<file path="src/rtl/cpu_trace_emitter_if.sv">
// Handshake bundle between the CPU retire logic, the trace emitter and the character sink.
// The master side supplies records and sink-ready; the slave side is the emitter.
interface cpu_trace_emitter_if #(
  parameter int TIME_W = 14
);
  logic              in_valid;
  logic              in_ready;
  logic              in_kind;
  logic [TIME_W-1:0] in_time;
  logic [31:0]       in_pc;
  logic [4:0]        in_reg;
  logic [31:0]       in_addr;
  logic [31:0]       in_data;
  logic [7:0]        char;
  logic              char_valid;
  logic              char_ready;
  logic              frame_done;

  modport master (
    output in_valid, in_kind, in_time, in_pc, in_reg, in_addr, in_data, char_ready,
    input  in_ready, char, char_valid, frame_done
  );

  modport slave (
    input  in_valid, in_kind, in_time, in_pc, in_reg, in_addr, in_data, char_ready,
    output in_ready, char, char_valid, frame_done
  );
endinterface

</file>
<file path="src/rtl/cpu_trace_emitter.sv">
// Serialises one write-back record per handshake into an ASCII trace line:
//   ^<time>@<pc>: $<reg> <= <data>#   or   ^<time>@<pc>: *<addr> <= <data>#
module cpu_trace_emitter #(
  parameter bit UPPER_HEX = 1'b0,
  parameter int TIME_W    = 14
) (
  input logic               clk,
  input logic               reset,
  cpu_trace_emitter_if.slave bus
);

  typedef enum logic [3:0] {
    S_IDLE, S_HAT, S_TIME, S_AT, S_PC, S_COLON, S_SP1, S_TAG,
    S_DEST, S_SP2, S_LT, S_EQ, S_SP3, S_DATA, S_HASH
  } state_t;

  state_t      state_q, state_d;
  logic [2:0]  cnt_q, cnt_d;
  logic        kind_q, kind_d;
  logic [13:0] time_q, time_d;
  logic [31:0] pc_q, pc_d;
  logic [4:0]  reg_q, reg_d;
  logic [31:0] addr_q, addr_d;
  logic [31:0] data_q, data_d;
  logic [7:0]  char_q, char_d;
  logic        char_valid_q, char_valid_d;
  logic        frame_done_q, frame_done_d;

  logic              adv;
  logic [31:0]       t_in;
  logic [3:0][3:0]   tdig;
  logic [2:0]        t_last;
  logic [3:0]        reg_tens, reg_ones;
  logic [7:0]        glyph;

  function automatic logic [3:0] nib(input logic [31:0] w, input logic [2:0] i);
    return w[{i, 2'b00} +: 4];
  endfunction

  function automatic logic [7:0] hex_ch(input logic [3:0] n);
    if (n < 4'd10) return 8'h30 + {4'h0, n};
    return (UPPER_HEX ? 8'h37 : 8'h57) + {4'h0, n};
  endfunction

  assign bus.in_ready   = (state_q == S_IDLE);
  assign bus.char       = char_q;
  assign bus.char_valid = char_valid_q;
  assign bus.frame_done = frame_done_q;

  assign adv  = char_valid_q & bus.char_ready;
  assign t_in = 32'(bus.in_time[TIME_W-1:0]);

  // Decimal digits of the latched (already clamped) timestamp, index 3 = thousands.
  always_comb begin
    tdig[3] = 4'(time_q / 14'd1000);
    tdig[2] = 4'((time_q / 14'd100) % 14'd10);
    tdig[1] = 4'((time_q / 14'd10) % 14'd10);
    tdig[0] = 4'(time_q % 14'd10);
    if (time_q >= 14'd1000)     t_last = 3'd3;
    else if (time_q >= 14'd100) t_last = 3'd2;
    else if (time_q >= 14'd10)  t_last = 3'd1;
    else                        t_last = 3'd0;
    reg_tens = 4'(reg_q / 5'd10);
    reg_ones = 4'(reg_q % 5'd10);
  end

  always_comb begin
    state_d      = state_q;
    cnt_d        = cnt_q;
    kind_d       = kind_q;
    time_d       = time_q;
    pc_d         = pc_q;
    reg_d        = reg_q;
    addr_d       = addr_q;
    data_d       = data_q;
    frame_done_d = 1'b0;

    if (state_q == S_IDLE) begin
      if (bus.in_valid) begin
        state_d = S_HAT;
        kind_d  = bus.in_kind;
        time_d  = (t_in > 32'd9999) ? 14'd9999 : t_in[13:0];
        pc_d    = bus.in_pc;
        reg_d   = bus.in_reg;
        addr_d  = bus.in_addr;
        data_d  = bus.in_data;
      end
    end else if (adv) begin
      case (state_q)
        S_HAT: begin
          state_d = S_TIME;
          cnt_d   = t_last;
        end
        S_TIME:  if (cnt_q == 3'd0) state_d = S_AT; else cnt_d = cnt_q - 3'd1;
        S_AT: begin
          state_d = S_PC;
          cnt_d   = 3'd7;
        end
        S_PC:    if (cnt_q == 3'd0) state_d = S_COLON; else cnt_d = cnt_q - 3'd1;
        S_COLON: state_d = S_SP1;
        S_SP1:   state_d = S_TAG;
        S_TAG: begin
          state_d = S_DEST;
          cnt_d   = kind_q ? 3'd7 : ((reg_q >= 5'd10) ? 3'd1 : 3'd0);
        end
        S_DEST:  if (cnt_q == 3'd0) state_d = S_SP2; else cnt_d = cnt_q - 3'd1;
        S_SP2:   state_d = S_LT;
        S_LT:    state_d = S_EQ;
        S_EQ:    state_d = S_SP3;
        S_SP3: begin
          state_d = S_DATA;
          cnt_d   = 3'd7;
        end
        S_DATA:  if (cnt_q == 3'd0) state_d = S_HASH; else cnt_d = cnt_q - 3'd1;
        S_HASH: begin
          state_d      = S_IDLE;
          frame_done_d = 1'b1;
        end
        default: state_d = S_IDLE;
      endcase
    end
  end

  // The output register is loaded with the glyph of the next state, so char
  // is registered yet tracks the state with no extra latency.
  always_comb begin
    glyph = 8'h00;
    case (state_d)
      S_HAT:   glyph = 8'h5e;
      S_TIME:  glyph = 8'h30 + {4'h0, tdig[cnt_d[1:0]]};
      S_AT:    glyph = 8'h40;
      S_PC:    glyph = hex_ch(nib(pc_q, cnt_d));
      S_COLON: glyph = 8'h3a;
      S_SP1:   glyph = 8'h20;
      S_TAG:   glyph = kind_q ? 8'h2a : 8'h24;
      S_DEST:  glyph = kind_q ? hex_ch(nib(addr_q, cnt_d))
                              : (8'h30 + {4'h0, (cnt_d[0] ? reg_tens : reg_ones)});
      S_SP2:   glyph = 8'h20;
      S_LT:    glyph = 8'h3c;
      S_EQ:    glyph = 8'h3d;
      S_SP3:   glyph = 8'h20;
      S_DATA:  glyph = hex_ch(nib(data_q, cnt_d));
      S_HASH:  glyph = 8'h23;
      default: glyph = 8'h00;
    endcase
    char_d       = glyph;
    char_valid_d = (state_d != S_IDLE);
  end

  always_ff @(posedge clk or negedge reset) begin
    if (!reset) begin
      state_q      <= S_IDLE;
      cnt_q        <= 3'd0;
      kind_q       <= 1'b0;
      time_q       <= 14'd0;
      pc_q         <= 32'd0;
      reg_q        <= 5'd0;
      addr_q       <= 32'd0;
      data_q       <= 32'd0;
      char_q       <= 8'h00;
      char_valid_q <= 1'b0;
      frame_done_q <= 1'b0;
    end else begin
      state_q      <= state_d;
      cnt_q        <= cnt_d;
      kind_q       <= kind_d;
      time_q       <= time_d;
      pc_q         <= pc_d;
      reg_q        <= reg_d;
      addr_q       <= addr_d;
      data_q       <= data_d;
      char_q       <= char_d;
      char_valid_q <= char_valid_d;
      frame_done_q <= frame_done_d;
    end
  end

endmodule

</file>
<file path="src/flat_wrapper.sv">
// flat-port wrapper written by rule: the top's interface ports become plain ports
module cpu_trace_emitter_flat 
#(
  parameter bit UPPER_HEX = 1'b0,
  parameter int TIME_W    = 14
)
  (clk, reset, bus_in_valid, bus_in_kind, bus_in_time, bus_in_pc, bus_in_reg, bus_in_addr, bus_in_data, bus_char_ready, bus_in_ready, bus_char, bus_char_valid, bus_frame_done);
  cpu_trace_emitter_if #(.TIME_W(TIME_W)) bus_i ();
  input logic clk;
  input logic reset;
  input wire logic [$bits(bus_i.in_valid)-1:0] bus_in_valid;
  input wire logic [$bits(bus_i.in_kind)-1:0] bus_in_kind;
  input wire logic [$bits(bus_i.in_time)-1:0] bus_in_time;
  input wire logic [$bits(bus_i.in_pc)-1:0] bus_in_pc;
  input wire logic [$bits(bus_i.in_reg)-1:0] bus_in_reg;
  input wire logic [$bits(bus_i.in_addr)-1:0] bus_in_addr;
  input wire logic [$bits(bus_i.in_data)-1:0] bus_in_data;
  input wire logic [$bits(bus_i.char_ready)-1:0] bus_char_ready;
  output wire logic [$bits(bus_i.in_ready)-1:0] bus_in_ready;
  output wire logic [$bits(bus_i.char)-1:0] bus_char;
  output wire logic [$bits(bus_i.char_valid)-1:0] bus_char_valid;
  output wire logic [$bits(bus_i.frame_done)-1:0] bus_frame_done;
  assign bus_i.in_valid = bus_in_valid;
  assign bus_i.in_kind = bus_in_kind;
  assign bus_i.in_time = bus_in_time;
  assign bus_i.in_pc = bus_in_pc;
  assign bus_i.in_reg = bus_in_reg;
  assign bus_i.in_addr = bus_in_addr;
  assign bus_i.in_data = bus_in_data;
  assign bus_i.char_ready = bus_char_ready;
  assign bus_in_ready = bus_i.in_ready;
  assign bus_char = bus_i.char;
  assign bus_char_valid = bus_i.char_valid;
  assign bus_frame_done = bus_i.frame_done;
  cpu_trace_emitter #(.UPPER_HEX(UPPER_HEX), .TIME_W(TIME_W)) u_core (.clk(clk), .reset(reset), .bus(bus_i));
endmodule
</file>
<file path="config.mk">
export PLATFORM = asap7
export DESIGN_NAME = cpu_trace_emitter_flat
export DESIGN_NICKNAME = d
export VERILOG_FILES = /design/src/rtl/cpu_trace_emitter_if.sv /design/src/rtl/cpu_trace_emitter.sv /design/src/flat_wrapper.sv
export SDC_FILE = /design/constraint.sdc
export NUM_CORES = 1
export LEC_CHECK = 0
export BUFFER_PORTS_ARGS = -buffer_cell BUFx2_ASAP7_75t_R
export CAP_MARGIN = 20
export CORE_MARGIN = 1
export CORE_UTILIZATION = 29
export CORNER = WC
export CTS_BUF_LIST = BUFx2_ASAP7_75t_R
export DETAILED_ROUTE_END_ITERATION = 16
export PLACE_DENSITY = 0.46
export RECOVER_POWER = 25
export REMOVE_ABC_BUFFERS = 1
export SKIP_LAST_GASP = 1
export SLEW_MARGIN = 20
export SYNTH_ARGS = -nofsm -noshare
export SYNTH_HDL_FRONTEND = slang
export SYNTH_SLANG_ARGS = --single-unit
</file>
<file path="constraint.sdc">
# times in ps, capacitances in fF
create_clock -name clk -period 1010 [get_ports clk]
set_input_delay 50.5 -clock clk [delete_from_list [all_inputs] [get_ports clk]]
set_output_delay 50.5 -clock clk [all_outputs]
set_load 5 [all_outputs]
</file>
Yosys cells after proc, flatten, opt, wreduce, memory -nomap -nowiden --
Cells that the tools add are included. W data, S select, Z words.
Storage, ports and cells: register bits 133, input port bits 120, output and inout port bits 11
Operators by class: add/sub/neg operators 9, div/mod/pow operators 8, order comparisons 9, equality and inequality tests 28, shift operators 3, muxes and demuxes 39, bitwise operators 1, reductions and logical operators 7
Operators by type and width (count):
- $pmux W8 S12 | 1
- $shiftx A32 B6 Y4 | 3
- $eq A4 B4 Y1 const B | 14
- $mux W8 | 7
- $pmux W4 S13 | 1
- $mod A14 B4 Y14 const B | 3
- $mux W4 | 10
- $add A6 B4 Y7 const A | 5
- $eq A4 B3 Y1 const B | 8
- $add A7 B4 Y8 const A | 3
- $mux W3 | 6
- $eq A4 B2 Y1 const B | 4
- $div A14 B10 Y14 const B | 1
- $div A14 B4 Y14 const B | 1
- $div A14 B7 Y14 const B | 1
- $ge A14 B10 Y1 const B | 1
- $ge A14 B4 Y1 const B | 1
- $ge A14 B7 Y1 const B | 1
- $gt A14 B14 Y1 const B | 1
- $mux W14 | 1
- $lt A4 B4 Y1 const B | 3
- $pmux W3 S4 | 1
- $mux W1 | 11
- $bmux W4 S2 | 1
- other kinds (14) | 15

Depth between registers and ports, before layout --
Gate-level depths: netlist of the first run.
depth after elaboration 14, mapped depth 23

Worst setup path after synthesis of the first run --
OpenSTA, ideal clock, no wires.
path type reg-to-reg, start register u_core.time_q[12], end register u_core.char_q[2], in the netlist u_core.bus.char[2], setup time 35.8 ps, arrival time 1042.1 ps, setup slack -67.9 ps, stages on the path, launching flop included 20, period minus slack after synthesis 1077.9 ps, cell sequence DFFASRHQNx1 BUFx6f AO21x1 OA33x2 OA211x2 OA211x2 AOI21x1 AOI21x1 XNOR2x1 AND5x1 AO221x1 OR4x1 AO21x1 AO221x2 AND2x2 AO21x1 OA211x2 AOI21x1 AO221x1 AO221x1
On the way: word-level cells in the longest chain between the ends 14, elaborated cells on any way between the ends 46
RTL lines:
- start, declared | line cpu_trace_emitter.sv:20 | logic [13:0] time_q, time_d;
- start signal, assigned | line cpu_trace_emitter.sv:167 | time_q <= time_d;
- parallel branches: the longest is 13 deep, another holds $div A14 B4 Y14
- $pmux W8 S12 (*) | line cpu_trace_emitter.sv:128 | case (state_d)
- via u_core.char_d[2] | line cpu_trace_emitter.sv:25 | logic [7:0] char_q, char_d;
- end signal, assigned | line cpu_trace_emitter.sv:172 | char_q <= char_d;
- end, declared | line cpu_trace_emitter.sv:25
Mark *: on every way through the listed nets, which the timed path passes. The select of a mux whose other input is x is not followed. A chain may end at the register's enable or synchronous reset.

Worst setup path after layout of the first run --
start register u_core.time_q[13], end register u_core.char_q[2], in the netlist u_core.bus.char[2]
Same word-level chain as after synthesis.

==> impl_metrics.prom, run 1 <==
# TYPE chip_impl_metric gauge
chip_impl_metric{name="detailroute.wirelength.m3",unit="µm"} 2197
chip_impl_info{name="timing.critical_path.from_type",value="flip-flop"} 1
chip_impl_metric{name="timing_worst_slew_pin_value",unit="ps"} 511.1
chip_impl_metric{name="tritoncts.num_buffers",unit=""} 17
chip_impl_metric{name="grt_first_pass_wirelength",unit="µm"} 6781
chip_impl_info{name="tritoncts_clock_tree",value="built"} 1
chip_impl_metric{name="slew_violations",unit=""} 134
chip_impl_info{name="outcome",value="finished with violations"} 1
chip_impl_info{name="rr_endpoint",value="u_core.bus.char[2]"} 1
chip_impl_metric{name="vias",unit=""} 14910
chip_impl_metric{name="max_freq",unit="MHz"} 944.3
chip_impl_metric{name="holdPathStages",unit=""} 6
chip_impl_metric{name="synth.lib_cells_used.distinct",unit=""} 47
chip_impl_metric{name="start_util",unit="%"} 29.26
chip_impl_info{name="yosys.cell_count.top_type",value="AO21x1"} 1
chip_impl_metric{name="r2r_slack",unit="ps"} -49
chip_impl_metric{name="area_share_of_the_largest_cell_type_after_synthesis",unit="%"} 32.31
chip_impl_metric{name="final_layout_net_count",unit=""} 2214
chip_impl_metric{name="drt-wirelength-per-cell",unit="µm"} 1.964
chip_impl_metric{name="syn_area",unit="µm²"} 154.9
chip_impl_metric{name="die_h",unit="µm"} 25.11
chip_impl_metric{name="final_layout_size_suffix_gt1_share",unit="%"} 53.92
chip_impl_metric{name="placement.cell_area",unit="µm²"} 182.3
chip_impl_metric{name="post_drt_via_cell_ratio",unit=""} 6.546
chip_impl_info{name="violated_checks",value="slew limit, setup timing"} 1
chip_impl_metric{name="die_width",unit="µm"} 25.11
chip_impl_metric{name="worst_ep_arrival_time",unit="ps"} 1178
chip_impl_metric{name="grt_pass1_vias",unit=""} 13480
chip_impl_metric{name="clkSlewWorstSetupHoldPaths",unit="ps"} 70
chip_impl_metric{name="diodes",unit=""} 0
chip_impl_metric{name="finalWorstPathRequiredPeriod",unit="ps"} 1059
chip_impl_metric{name="postRouteWirelength",unit="µm"} 4473
chip_impl_info{name="holdCritPathClass",value="primary input to flip-flop"} 1
chip_impl_metric{name="core.rowCount",unit=""} 85
chip_impl_info{name="synth_flop_cell",value="DFFASRHQNx1"} 1
chip_impl_info{name="cell_types_occupying_the_most_area_after_synthesis",value="DFFASRHQNx1 32%, AO21x1 11%, NOR2x1 7.1%"} 1
chip_impl_metric{name="numClockSinks",unit=""} 132
chip_impl_metric{name="timing.max_slew.rel_slack",unit="%"} -59.70
chip_impl_metric{name="design.portCount",unit=""} 131
chip_impl_metric{name="cp_max_fo",unit=""} 6
chip_impl_metric{name="post_syn_area_per_cell",unit="µm²"} 0.1269
chip_impl_metric{name="synth_sequential_area_ratio",unit="%"} 32.31
chip_impl_metric{name="ctsLongestPathBuffers",unit=""} 2
chip_impl_info{name="cp_common_cell",value="AO21x1"} 1
chip_impl_metric{name="dpl.hpwl",unit="µm"} 3105
chip_impl_info{name="post_synth_most_frequent_cells",value="195 x AO21x1, 132 x DFFASRHQNx1, 126 x NOR2x1, 121 x AND2x2, 73 x BUFx2"} 1
chip_impl_metric{name="grt_start_max_net_pins",unit=""} 78
chip_impl_info{name="worst_r2r_startpoint",value="u_core.time_q[13]"} 1
chip_impl_metric{name="post_route_standard_cell_area_excluding_fillers",unit="µm²"} 222.7
chip_impl_metric{name="drc",unit=""} 0
chip_impl_metric{name="die_area",unit="µm²"} 630.4
chip_impl_metric{name="drt_first_pass_iters",unit=""} 4
chip_impl_metric{name="synth-async-reset-ratio",unit="%"} 100.0
chip_impl_info{name="rsz0062_at_grt",value="yes"} 1
chip_impl_info{name="critPathCaptureType",value="flip-flop"} 1
chip_impl_info{name="crit_path_max_delay_cell_type",value="DFFASRHQNx1"} 1
chip_impl_info{name="root_buffer",value="BUFx2"} 1
chip_impl_metric{name="final-setup-viol-count",unit=""} 4
chip_impl_info{name="min_delay_worst_endpoint",value="u_core.pc_q[24]"} 1
chip_impl_metric{name="finalWorstSetupSlack",unit="ps"} -48.99
chip_impl_metric{name="timing_hold_violations_final",unit=""} 0
chip_impl_metric{name="grt.overflow.total",unit=""} 0
chip_impl_metric{name="cap_viol_max_count",unit=""} 0
chip_impl_metric{name="global_route.usage.total",unit="%"} 8.321
chip_impl_metric{name="ys_warn_count",unit=""} 1
chip_impl_metric{name="m4WireLength",unit="µm"} 297
chip_impl_metric{name="critical_path_required",unit="ps"} 1129
chip_impl_metric{name="placeableCoreArea",unit="µm²"} 529.2
chip_impl_info{name="timing.critical_path.cells",value="BUFx3 > OAI21x1 > OA211x2 > OA21x2 > OR5x1 > OA21x2 > OR3x1 > AND2x4 > BUFx6f > AO21x1 > AO22x2 > OR4x1 > AO21x1 > AO221x2 > AND2x2 > AO21x1 > OA211x2 > AOI21x1 > AO221x1 > AO221x1"} 1
chip_impl_metric{name="buffer_ports.inserted",unit=""} 129
chip_impl_metric{name="r2r_cells",unit=""} 20
chip_impl_metric{name="cts_htree_levels",unit=""} 4
chip_impl_info{name="synth_top_area_cell",value="DFFASRHQNx1"} 1
chip_impl_metric{name="m2_length",unit="µm"} 1870
chip_impl_metric{name="layout_worst_path_cycle_share",unit="%"} 104.9
chip_impl_metric{name="drt_iter0_markers",unit=""} 310
chip_impl_metric{name="area_delta_synth_final",unit="%"} 43.82
chip_impl_info{name="launch_point_of_the_worst_hold_path",value="bus_in_pc[24]"} 1
chip_impl_metric{name="critical_path.max_stage_delay",unit="ps"} 124
chip_impl_info{name="critPathKind",value="flip-flop to flip-flop"} 1
chip_impl_metric{name="yosys_register_bits",unit=""} 132
chip_impl_metric{name="worst_skew_pair.late_latency",unit="ps"} 148
chip_impl_info{name="cp_top_family",value="compound AO/OA/AOI/OAI gates"} 1
chip_impl_metric{name="postRouteAntennaNets",unit=""} 0
chip_impl_metric{name="final.setup_skew",unit="ps"} 15.32
chip_impl_metric{name="buf_inv_on_cp",unit=""} 2
chip_impl_metric{name="synth_cells",unit=""} 1220
chip_impl_metric{name="gp_congestion",unit=""} 0.5680
==> tightest hold or removal path, cell delays in order <==
cell	delay, ps
BUFx2	23
BUFx2	26
BUFx2	27
BUFx2	27
AO21x1	30
BUFx2	27
==> cell families (layout without fill, tap and decap cells) <==
| kind of cell | after synthesis | count (layout) | synth area share, % |
|---|---|---|---|
| AOI/OAI and AO/OA | 412 | 412 | 29.32 |
| buffers and inverters | 148 | 904 | 6.195 |
| other | 2 | 133 | 0.05649 |
| DFF | 132 | 132 | 32.31 |
| adders and majority gates | 4 | 4 | 0.3390 |
| xor gates and xnor gates | 25 | 25 | 2.617 |
| and+or+nand+nor | 497 | 497 | 29.16 |
==> through the flow <==
stage	cells	hold slack, ps	worst slack [ps]	TNS, ps	utilization (%)
after detailed placement	1735	84.69	-46.61	-173.7	34.45
after global routing	2277	-0.9810	-74.59	-285.9	42.09
after global placement	1735	83.95	-36.96	-143.7	34.45
after floorplan	1266	22.25	-220.8	-1295	-
final	2277	21.55	-48.99	-176.9	42.09
after CTS	2128	-59.72	-49.50	-181.8	40.06
==> placed cells by master, fill, tap and decap left out, types with 7 or more instances in the layout <==
cell type and n:
NAND2x1 51, AO221x1 14, AND2x2 121, OR3x1 58, OAI21x1 20, AO21x1 194
BUFx2 778, OA21x2 56, NOR2x1 126, OA211x2 35, OR4x1 19, AND3x1 67
AOI21x1 23, OR2x2 13, INVx2 8, OAI22x1 7, AND4x1 21, DFFASRHQNx1 132
OA22x2 12, BUFx3 29, BUFx6f 17, XNOR2x2 16, TIEHIx1 132, INVx1 60
AO32x1 12
==> worst max-delay path by stage <==
stage                                  from            endpoint  cells past startpoint
after floorplan           u_core.state_q[2]  u_core.bus.char[1]                      8
after global placement     u_core.time_q[9]  u_core.bus.char[1]                     19
after detailed placement   u_core.time_q[9]  u_core.bus.char[1]                     19
after CTS                 u_core.time_q[13]  u_core.bus.char[2]                     19
after global routing      u_core.time_q[13]  u_core.bus.char[0]                     20
final                     u_core.time_q[13]  u_core.bus.char[2]                     20
==> layer usage <==
layer,vias up,track usage (%),part of all wire (%)
M7,-,0,0
M6,0,0,0
M5,0,2.187,2.4
M4,97,2.032,6.6
M3,659,16.62,49
M2,8208,19.67,42
M1,5942,-,-
==> what timing repair did <==
item	CTS	global route
hold buffers	357	148
hold endpoints to repair	177	114
setup buffers	4	1
pin swaps	13	6
setup endpoints to repair	4	4
==> flip-flops by register name, summed over array words and instances, names as in the netlist <==
name,cells
u_core.pc_q,32
u_core.cnt_q,3
u_core.data_q,32
u_core.addr_q,32
u_core.bus.char_valid,1
u_core.bus.char,7
u_core.bus.frame_done,1
u_core.reg_q,5
u_core.time_q,14
u_core.state_q,4
u_core.kind_q,1
==> layout make-up <==
class	count	area (µm²)
Fill cell	2762	306.5
Multi-Input combinational cell	938	95.18
Timing Repair Buffer	809	60.73
Sequential cell	132	50.04
Tie cell	133	5.817
Tap cell	170	4.957
Inverter	63	2.799
Clock inverter	15	1.954
Clock buffer	17	1.239
Power of run 1 is not shown: default switching activity piles up to over one toggle a cycle in this logic, so the estimate is an artifact.
==> run 2: changes to the inputs <==
Settings changed: CAP_MARGIN 20 to unset, CORE_ASPECT_RATIO set to 1.5, PLACE_DENSITY 0.46 to 0.48.
==> run 2 against run 1 <==
  * The run still ends with slew limit, setup timing unresolved
  * Flip-flop and latch count is the same
  * Sequential share of layout area increased by 0.097 points
  * First-iteration DRC count decreased by 18%
  * Worst setup slack lost 13 ps
  * Die area grew 0.30%
  * Clock-buffer cell count is 2 higher
  * Fmax is 1.2% lower
  * Global-route usage decreased by 0.089 points
  * Non-clock buffer count down 28
  * Final area is 0.43% lower
  * Critical path type unchanged
==> impl_metrics.prom, run 2 (synthesis gave the netlist of run 1 again) <==
# TYPE chip_impl_metric gauge
chip_impl_metric{name="final_layout_net_count",unit=""} 2186
chip_impl_metric{name="core.rowCount",unit=""} 104
chip_impl_metric{name="use_m3",unit="%"} 18.97
chip_impl_metric{name="worst_ep_arrival_time",unit="ps"} 1184
chip_impl_info{name="most_used_cells_in_the_layout_excluding_fill_and_tap_cells",value="746 x BUFx2, 193 x AO21x1, 132 x DFFASRHQNx1, 132 x TIEHIx1, 126 x NOR2x1"} 1
chip_impl_metric{name="finalWorstPathRequiredPeriod",unit="ps"} 1072
chip_impl_info{name="holdCritPathClass",value="primary input to flip-flop"} 1
chip_impl_info{name="timing.critical_path.from_type",value="flip-flop"} 1
chip_impl_info{name="rsz0062_at_grt",value="yes"} 1
chip_impl_metric{name="cts_htree_levels",unit=""} 4
chip_impl_metric{name="grt_start_max_net_pins",unit=""} 82
chip_impl_metric{name="timing.max_slew.rel_slack",unit="%"} -55.44
chip_impl_metric{name="gp_congestion",unit=""} 0.5599
chip_impl_metric{name="final_layout_size_suffix_gt1_share",unit="%"} 53.20
chip_impl_metric{name="critical_path.max_stage_delay",unit="ps"} 114
chip_impl_metric{name="grt_pass1_vias",unit=""} 13520
chip_impl_metric{name="buf_inv_on_cp",unit=""} 2
chip_impl_metric{name="postRouteWirelength",unit="µm"} 4352
chip_impl_metric{name="final-setup-viol-count",unit=""} 4
chip_impl_metric{name="global_route.usage.m4",unit="%"} 2.154
chip_impl_metric{name="clkSlewWorstSetupHoldPaths",unit="ps"} 64
chip_impl_metric{name="final.setup_skew",unit="ps"} 14.17
chip_impl_metric{name="drc",unit=""} 0
chip_impl_metric{name="start_util",unit="%"} 29.35
chip_impl_metric{name="tritoncts.num_buffers",unit=""} 17
chip_impl_metric{name="critical_path_required",unit="ps"} 1122
chip_impl_metric{name="grtUsagem2",unit="%"} 16.66
chip_impl_metric{name="numClockSinks",unit=""} 132
chip_impl_info{name="critPathCaptureType",value="flip-flop"} 1
chip_impl_info{name="reg.largest.list",value="u_core.addr_q: 32 flops, u_core.data_q: 32 flops, u_core.pc_q: 32 flops"} 1
chip_impl_metric{name="design.portCount",unit=""} 131
chip_impl_metric{name="cap_viol_max_count",unit=""} 0
chip_impl_metric{name="diodes",unit=""} 0
chip_impl_info{name="root_buffer",value="BUFx2"} 1
chip_impl_info{name="violated_checks",value="slew limit, setup timing"} 1
chip_impl_metric{name="global_route.usage.total",unit="%"} 8.233
chip_impl_metric{name="dpl.cell_count",unit=""} 1774
chip_impl_info{name="cp_top_family",value="compound AO/OA/AOI/OAI gates"} 1
chip_impl_metric{name="area_delta_synth_final",unit="%"} 43.20
chip_impl_metric{name="vias",unit=""} 14480
chip_impl_metric{name="die_h",unit="µm"} 30.30
chip_impl_metric{name="die_width",unit="µm"} 20.87
chip_impl_metric{name="die_area",unit="µm²"} 632.3
chip_impl_metric{name="timing_worst_slew_pin_value",unit="ps"} 497.4
chip_impl_info{name="tritoncts_clock_tree",value="built"} 1
chip_impl_info{name="timing.critical_path.cells",value="BUFx3 > AO21x1 > OA33x2 > OA211x2 > OA211x2 > BUFx3 > AOI21x1 > AOI21x1 > XNOR2x1 > AND5x1 > AO221x1 > OR4x1 > AO21x1 > AO221x2 > NAND2x2 > OR3x1 > OA211x2 > XNOR2x1 > AO21x1 > AO221x1"} 1
chip_impl_metric{name="layout.cells.non_filler",unit=""} 2287
chip_impl_metric{name="drt-wirelength-per-cell",unit="µm"} 1.903
chip_impl_metric{name="layout_worst_path_cycle_share",unit="%"} 106.1
chip_impl_metric{name="postRouteAntennaNets",unit=""} 0
chip_impl_metric{name="worst_skew_pair.late_latency",unit="ps"} 142
chip_impl_metric{name="slew_violations",unit=""} 134
chip_impl_metric{name="grt_first_pass_wirelength",unit="µm"} 6682
chip_impl_metric{name="drt_first_pass_iters",unit=""} 4
chip_impl_info{name="outcome",value="finished with violations"} 1
chip_impl_metric{name="finalWorstSetupSlack",unit="ps"} -61.79
chip_impl_info{name="crit_path_max_delay_cell_type",value="DFFASRHQNx1"} 1
chip_impl_metric{name="placement.cell_area",unit="µm²"} 183.3
chip_impl_metric{name="ctsLongestPathBuffers",unit=""} 2
chip_impl_info{name="grt_most_used_layer",value="M3"} 1
chip_impl_metric{name="max_freq",unit="MHz"} 933.0
chip_impl_metric{name="cp_max_fo",unit=""} 8
chip_impl_info{name="layout.cells.most_common",value="BUFx2"} 1
chip_impl_metric{name="timing_hold_violations_final",unit=""} 0
chip_impl_metric{name="drt_iter0_markers",unit=""} 254
chip_impl_metric{name="placeableCoreArea",unit="µm²"} 527.7
chip_impl_info{name="critPathKind",value="flip-flop to flip-flop"} 1
chip_impl_metric{name="dpl.hpwl",unit="µm"} 3115
chip_impl_metric{name="post_route_standard_cell_area_excluding_fillers",unit="µm²"} 221.7
chip_impl_metric{name="post_drt_via_cell_ratio",unit=""} 6.330
chip_impl_metric{name="grt.overflow.total",unit=""} 0
chip_impl_metric{name="buffer_ports.inserted",unit=""} 129
chip_impl_metric{name="fillCellCount",unit=""} 2714
==> run 2: repair_timing <==
action	in CTS	in global routing
pin swaps	23	12
setup buffers	8	1
hold buffers	364	108
setup endpoints to repair	4	4
endpoints found under the hold margin	176	132
==> run 2: worst reg2reg max path, stage by stage (launching register included) <==
cell and delay (ps):
DFFASRHQNx1 114, BUFx3 50, AO21x1 37, OA33x2 55, OA211x2 65, OA211x2 70
BUFx3 33, AOI21x1 22, AOI21x1 34, XNOR2x1 61, AND5x1 54, AO221x1 61
OR4x1 67, AO21x1 37, AO221x2 64, NAND2x2 40, OR3x1 31, OA211x2 47
XNOR2x1 34, AO21x1 30, AO221x1 40
==> run 2: metal layers <==
layer	part of all wire, %	vias to the layer above	routed length [µm]
M1	-	5886	-
M2	36	7984	1587
M3	55	541	2413
M4	6.1	66	265
M5	2.0	0	85
M6	0	0	0
M7	0	-	0
==> run 2: worst paths after layout <==
| path | slack (ps) | cells past startpoint | startpoint | end |
|---|---|---|---|---|
| setup / recovery | -62 | 20 | u_core.time_q[12] | u_core.bus.char[1] |
| hold / removal | 26 | 7 | bus_in_time[5] | u_core.time_q[5] |
| setup reg to reg | -62 | 20 | u_core.time_q[12] | u_core.bus.char[1] |
| hold reg to reg | 127 | 3 | u_core.data_q[9] | u_core.data_q[9] |
| max in group asynchronous | 742 | 6 | reset | u_core.addr_q[15] |
| min in group asynchronous | 121 | 6 | reset | u_core.addr_q[18] |
==> run 2: stage by stage <==
stage / TNS, ps / util (%) / hold slack [ps] / setup slack, ps
2_1_floorplan: -1295 / - / 22.25 / -220.8
3_3_place_gp: -218.9 / 34.74 / 84.25 / -58.50
3_5_place_dp: -243.9 / 34.74 / 85.00 / -69.60
4_1_cts: -247.7 / 40.55 / -12.29 / -67.20
5_1_grt: -349.8 / 42.02 / 3.058 / -90.77
6_report: -236.3 / 42.02 / 25.65 / -61.79
==> run 2: layout make-up <==
class	instances	area, µm²	area share [%]
repair buffers	781	58.57	26.41
inverters	63	2.785	1.256
flip-flops and latches	132	50.04	22.57
multi-input cells	938	95.22	42.94
well taps	208	6.065	2.735
clock buffers	19	1.385	0.6246
tie cells	133	5.817	2.623
clock inverters	13	1.866	0.8416
Power of run 2 is left out for the same reason.
==> run 3: changes to the inputs <==
Settings changed: ABC_AREA set to 1.
==> run 3 against run 2 <==
  * The flow still finishes with violations (slew limit, setup timing)
  * Worst hold slack got worse by 8.1 ps
  * Register-to-register slack got worse by 240 ps
  * Worst setup slack got worse by 240 ps
  * Utilization rose by 1.4 points
  * Fmax fell by 18%
  * Clock skew rose by 5.4 ps
  * Flip-flop and latch count did not move
  * Clock-buffer cell count fell by 2
  * Synthesized cell count fell by 7.9%
  * Synthesized area fell by 8.5%
  * Critical endpoint is now u_core.bus.char[2]
==> impl_metrics.prom, run 3 <==
# TYPE chip_impl_metric gauge
chip_impl_metric{name="timing.setup.tns",unit="ps"} -1168
chip_impl_info{name="violated_checks",value="slew limit, setup timing"} 1
chip_impl_info{name="critPathCaptureType",value="flip-flop"} 1
chip_impl_metric{name="finalWorstSetupSlack",unit="ps"} -302.5
chip_impl_metric{name="synth-async-reset-ratio",unit="%"} 100.0
chip_impl_info{name="layout.cells.most_common",value="BUFx2"} 1
chip_impl_info{name="critPathKind",value="flip-flop to flip-flop"} 1
chip_impl_info{name="worst_r2r_startpoint",value="u_core.time_q[13]"} 1
chip_impl_metric{name="dpl.cell_count",unit=""} 1683
chip_impl_metric{name="drc",unit=""} 0
chip_impl_metric{name="synth_sequential_area_ratio",unit="%"} 35.33
chip_impl_metric{name="layout_worst_path_cycle_share",unit="%"} 129.9
chip_impl_metric{name="buffer_ports.inserted",unit=""} 129
chip_impl_info{name="cp_top_family",value="compound AO/OA/AOI/OAI gates"} 1
chip_impl_metric{name="drt_first_pass_iters",unit=""} 4
chip_impl_metric{name="fillCellCount",unit=""} 2546
chip_impl_metric{name="final-setup-viol-count",unit=""} 4
chip_impl_info{name="yosys.cell_count.top_type",value="AO21x1"} 1
chip_impl_metric{name="postRouteAntennaNets",unit=""} 0
chip_impl_metric{name="die_h",unit="µm"} 29.07
chip_impl_metric{name="dpl.hpwl",unit="µm"} 2613
chip_impl_metric{name="die_area",unit="µm²"} 582.6
chip_impl_metric{name="final.setup_skew",unit="ps"} 19.60
chip_impl_metric{name="final_layout_size_suffix_gt1_share",unit="%"} 47.31
chip_impl_metric{name="postRouteWirelength",unit="µm"} 3778
chip_impl_info{name="post_synth_most_frequent_cells",value="264 x AO21x1, 163 x NOR2x1, 132 x DFFASRHQNx1, 112 x INVx1, 67 x NAND2x1"} 1
chip_impl_metric{name="core.rowCount",unit=""} 99
chip_impl_metric{name="die_width",unit="µm"} 20.04
chip_impl_metric{name="syn_area",unit="µm²"} 141.6
chip_impl_metric{name="max_freq",unit="MHz"} 761.9
chip_impl_info{name="synth_flop_cell",value="DFFASRHQNx1"} 1
chip_impl_metric{name="timing_worst_slew_pin_value",unit="ps"} 392.7
chip_impl_info{name="cell_types_occupying_the_most_area_after_synthesis",value="DFFASRHQNx1 35%, AO21x1 16%, NOR2x1 10%"} 1
chip_impl_metric{name="footprint_of_the_multi_input_gates",unit="µm²"} 82.35
chip_impl_metric{name="grt_first_pass_wirelength",unit="µm"} 5882
chip_impl_metric{name="slew_violations",unit=""} 54
chip_impl_metric{name="cp_max_fo",unit=""} 6
chip_impl_info{name="reg.largest.list",value="u_core.addr_q: 32 flops, u_core.data_q: 32 flops, u_core.pc_q: 32 flops"} 1
chip_impl_metric{name="global_route.usage.total",unit="%"} 7.793
chip_impl_metric{name="synth_cells",unit=""} 1124
chip_impl_info{name="min_delay_worst_endpoint",value="u_core.data_q[27]"} 1
chip_impl_metric{name="vias",unit=""} 12770
chip_impl_metric{name="r2r_slack",unit="ps"} -302
chip_impl_metric{name="numClockSinks",unit=""} 132
chip_impl_info{name="root_buffer",value="BUFx2"} 1
chip_impl_metric{name="post_drt_via_cell_ratio",unit=""} 5.843
chip_impl_metric{name="critical_path.max_stage_delay",unit="ps"} 127
chip_impl_metric{name="ctsLongestPathBuffers",unit=""} 2
chip_impl_metric{name="start_util",unit="%"} 29.46
chip_impl_info{name="tritoncts_clock_tree",value="built"} 1
chip_impl_info{name="outcome",value="finished with violations"} 1
chip_impl_metric{name="timing_hold_violations_final",unit=""} 0
chip_impl_metric{name="gp_congestion",unit=""} 0.5429
chip_impl_metric{name="cap_viol_max_count",unit=""} 0
chip_impl_metric{name="area_delta_synth_final",unit="%"} 47.51
chip_impl_info{name="synth_top_area_cell",value="DFFASRHQNx1"} 1
chip_impl_metric{name="diodes",unit=""} 0
chip_impl_metric{name="worst_ep_arrival_time",unit="ps"} 1415
chip_impl_metric{name="timing.max_slew.rel_slack",unit="%"} -22.73
chip_impl_metric{name="grt_pass1_vias",unit=""} 12410
chip_impl_info{name="timing.critical_path.from_type",value="flip-flop"} 1
chip_impl_metric{name="layout.cells.non_filler",unit=""} 2185
chip_impl_metric{name="grt_start_max_net_pins",unit=""} 84
chip_impl_info{name="most_used_cells_in_the_layout_excluding_fill_and_tap_cells",value="739 x BUFx2, 264 x AO21x1, 163 x NOR2x1"} 1
chip_impl_metric{name="drt-wirelength-per-cell",unit="µm"} 1.729
chip_impl_metric{name="r2r_cells",unit=""} 36
chip_impl_metric{name="grt.overflow.total",unit=""} 0
chip_impl_metric{name="post_syn_area_per_cell",unit="µm²"} 0.1260
chip_impl_metric{name="final_layout_net_count",unit=""} 2095
chip_impl_metric{name="synth.lib_cells_used.distinct",unit=""} 40
chip_impl_metric{name="place_ws",unit="ps"} -300.5
chip_impl_metric{name="worst_skew_pair.late_latency",unit="ps"} 140
chip_impl_metric{name="tritoncts.num_buffers",unit=""} 17
chip_impl_info{name="rsz0062_at_grt",value="yes"} 1
chip_impl_metric{name="register_area",unit="µm²"} 50.04
chip_impl_metric{name="ys_warn_count",unit=""} 1
chip_impl_metric{name="critical_path_required",unit="ps"} 1113
chip_impl_metric{name="clkSlewWorstSetupHoldPaths",unit="ps"} 75
chip_impl_metric{name="finalCoreUtilization",unit="%"} 43.46
chip_impl_metric{name="cts_htree_levels",unit=""} 4
chip_impl_metric{name="placeableCoreArea",unit="µm²"} 480.7
chip_impl_metric{name="buf_inv_on_cp",unit=""} 8
chip_impl_metric{name="design.portCount",unit=""} 131
chip_impl_info{name="crit_path_max_delay_cell_type",value="DFFASRHQNx1"} 1
chip_impl_metric{name="yosys_register_bits",unit=""} 132
chip_impl_info{name="launch_point_of_the_worst_hold_path",value="bus_in_data[27]"} 1
chip_impl_metric{name="area_share_of_the_largest_cell_type_after_synthesis",unit="%"} 35.33
chip_impl_info{name="holdCritPathClass",value="primary input to flip-flop"} 1
chip_impl_metric{name="drt_iter0_markers",unit=""} 196
chip_impl_info{name="rr_endpoint",value="u_core.bus.char[2]"} 1
chip_impl_metric{name="finalWorstPathRequiredPeriod",unit="ps"} 1312
chip_impl_metric{name="holdPathStages",unit=""} 5
-- run 3: logic make-up after synthesis --
| kind of cell | Yosys count | synth area share [%] |
|---|---|---|
| compound gates | 421 | 29.54 |
| xor+xnor | 46 | 5.210 |
| buf+inv | 173 | 6.671 |
| flops | 132 | 35.33 |
| other cells | 2 | 0.06177 |
| simple gates | 350 | 23.19 |
-- run 3: layout make-up --
class / count / share of cell area (%)
Multi-Input combinational cell: 817 / 39.42
Clock buffer: 17 / 0.5932
Tap cell: 198 / 2.764
Inverter: 117 / 2.520
Clock inverter: 14 / 1.012
Tie cell: 133 / 2.785
Sequential cell: 132 / 23.95
Timing Repair Buffer: 757 / 26.95
-- run 3: worst max-delay path by stage --
| stage | from | endpoint | depth (start not counted) |
|---|---|---|---|
| CTS | u_core.time_q[13] | u_core.bus.char[2] | 36 |
| global route | u_core.time_q[13] | u_core.bus.char[2] | 37 |
| finish | u_core.time_q[13] | u_core.bus.char[2] | 36 |
| floorplan | u_core.state_q[0] | u_core.time_q[11] | 5 |
| detailed placement | u_core.time_q[13] | u_core.bus.char[2] | 36 |
| global placement | u_core.time_q[13] | u_core.bus.char[2] | 37 |
-- run 3: layer usage --
| metal | vias up | part of all wire, % | wire [µm] | GRT usage [%] |
|---|---|---|---|---|
| M1 | 5311 | - | - | - |
| M2 | 6982 | 37 | 1405 | 15.74 |
| M3 | 411 | 56 | 2107 | 18.35 |
| M4 | 62 | 4.9 | 185 | 1.717 |
| M5 | 0 | 2.1 | 80 | 1.618 |
| M6 | 0 | 0 | 0 | 0 |
| M7 | - | 0 | 0 | 0 |
-- run 3: tightest hold or removal path, delay by kind of cell --
| family | cells | cell delay [ps] |
|---|---|---|
| compound gates | 1 | 29 |
| buf+inv | 4 | 103 |
-- run 3: timing repair --
item,CTS,global route
endpoints found under the setup margin,4,4
cloned,0,0
pin swaps,20,9
endpoints found under the hold margin,161,130
hold buffers,346,110
setup buffers,11,2
-- run 3: per-stage QoR --
step           hold WS (ps)  cell area [µm²]
6_report              17.58            208.9
5_1_grt              0.7575            208.9
4_1_cts              -5.641            200.5
3_5_place_dp          77.89            170.6
3_3_place_gp          77.79            170.6
2_1_floorplan         22.25            143.1
Power of run 3 is left out for the same reason.
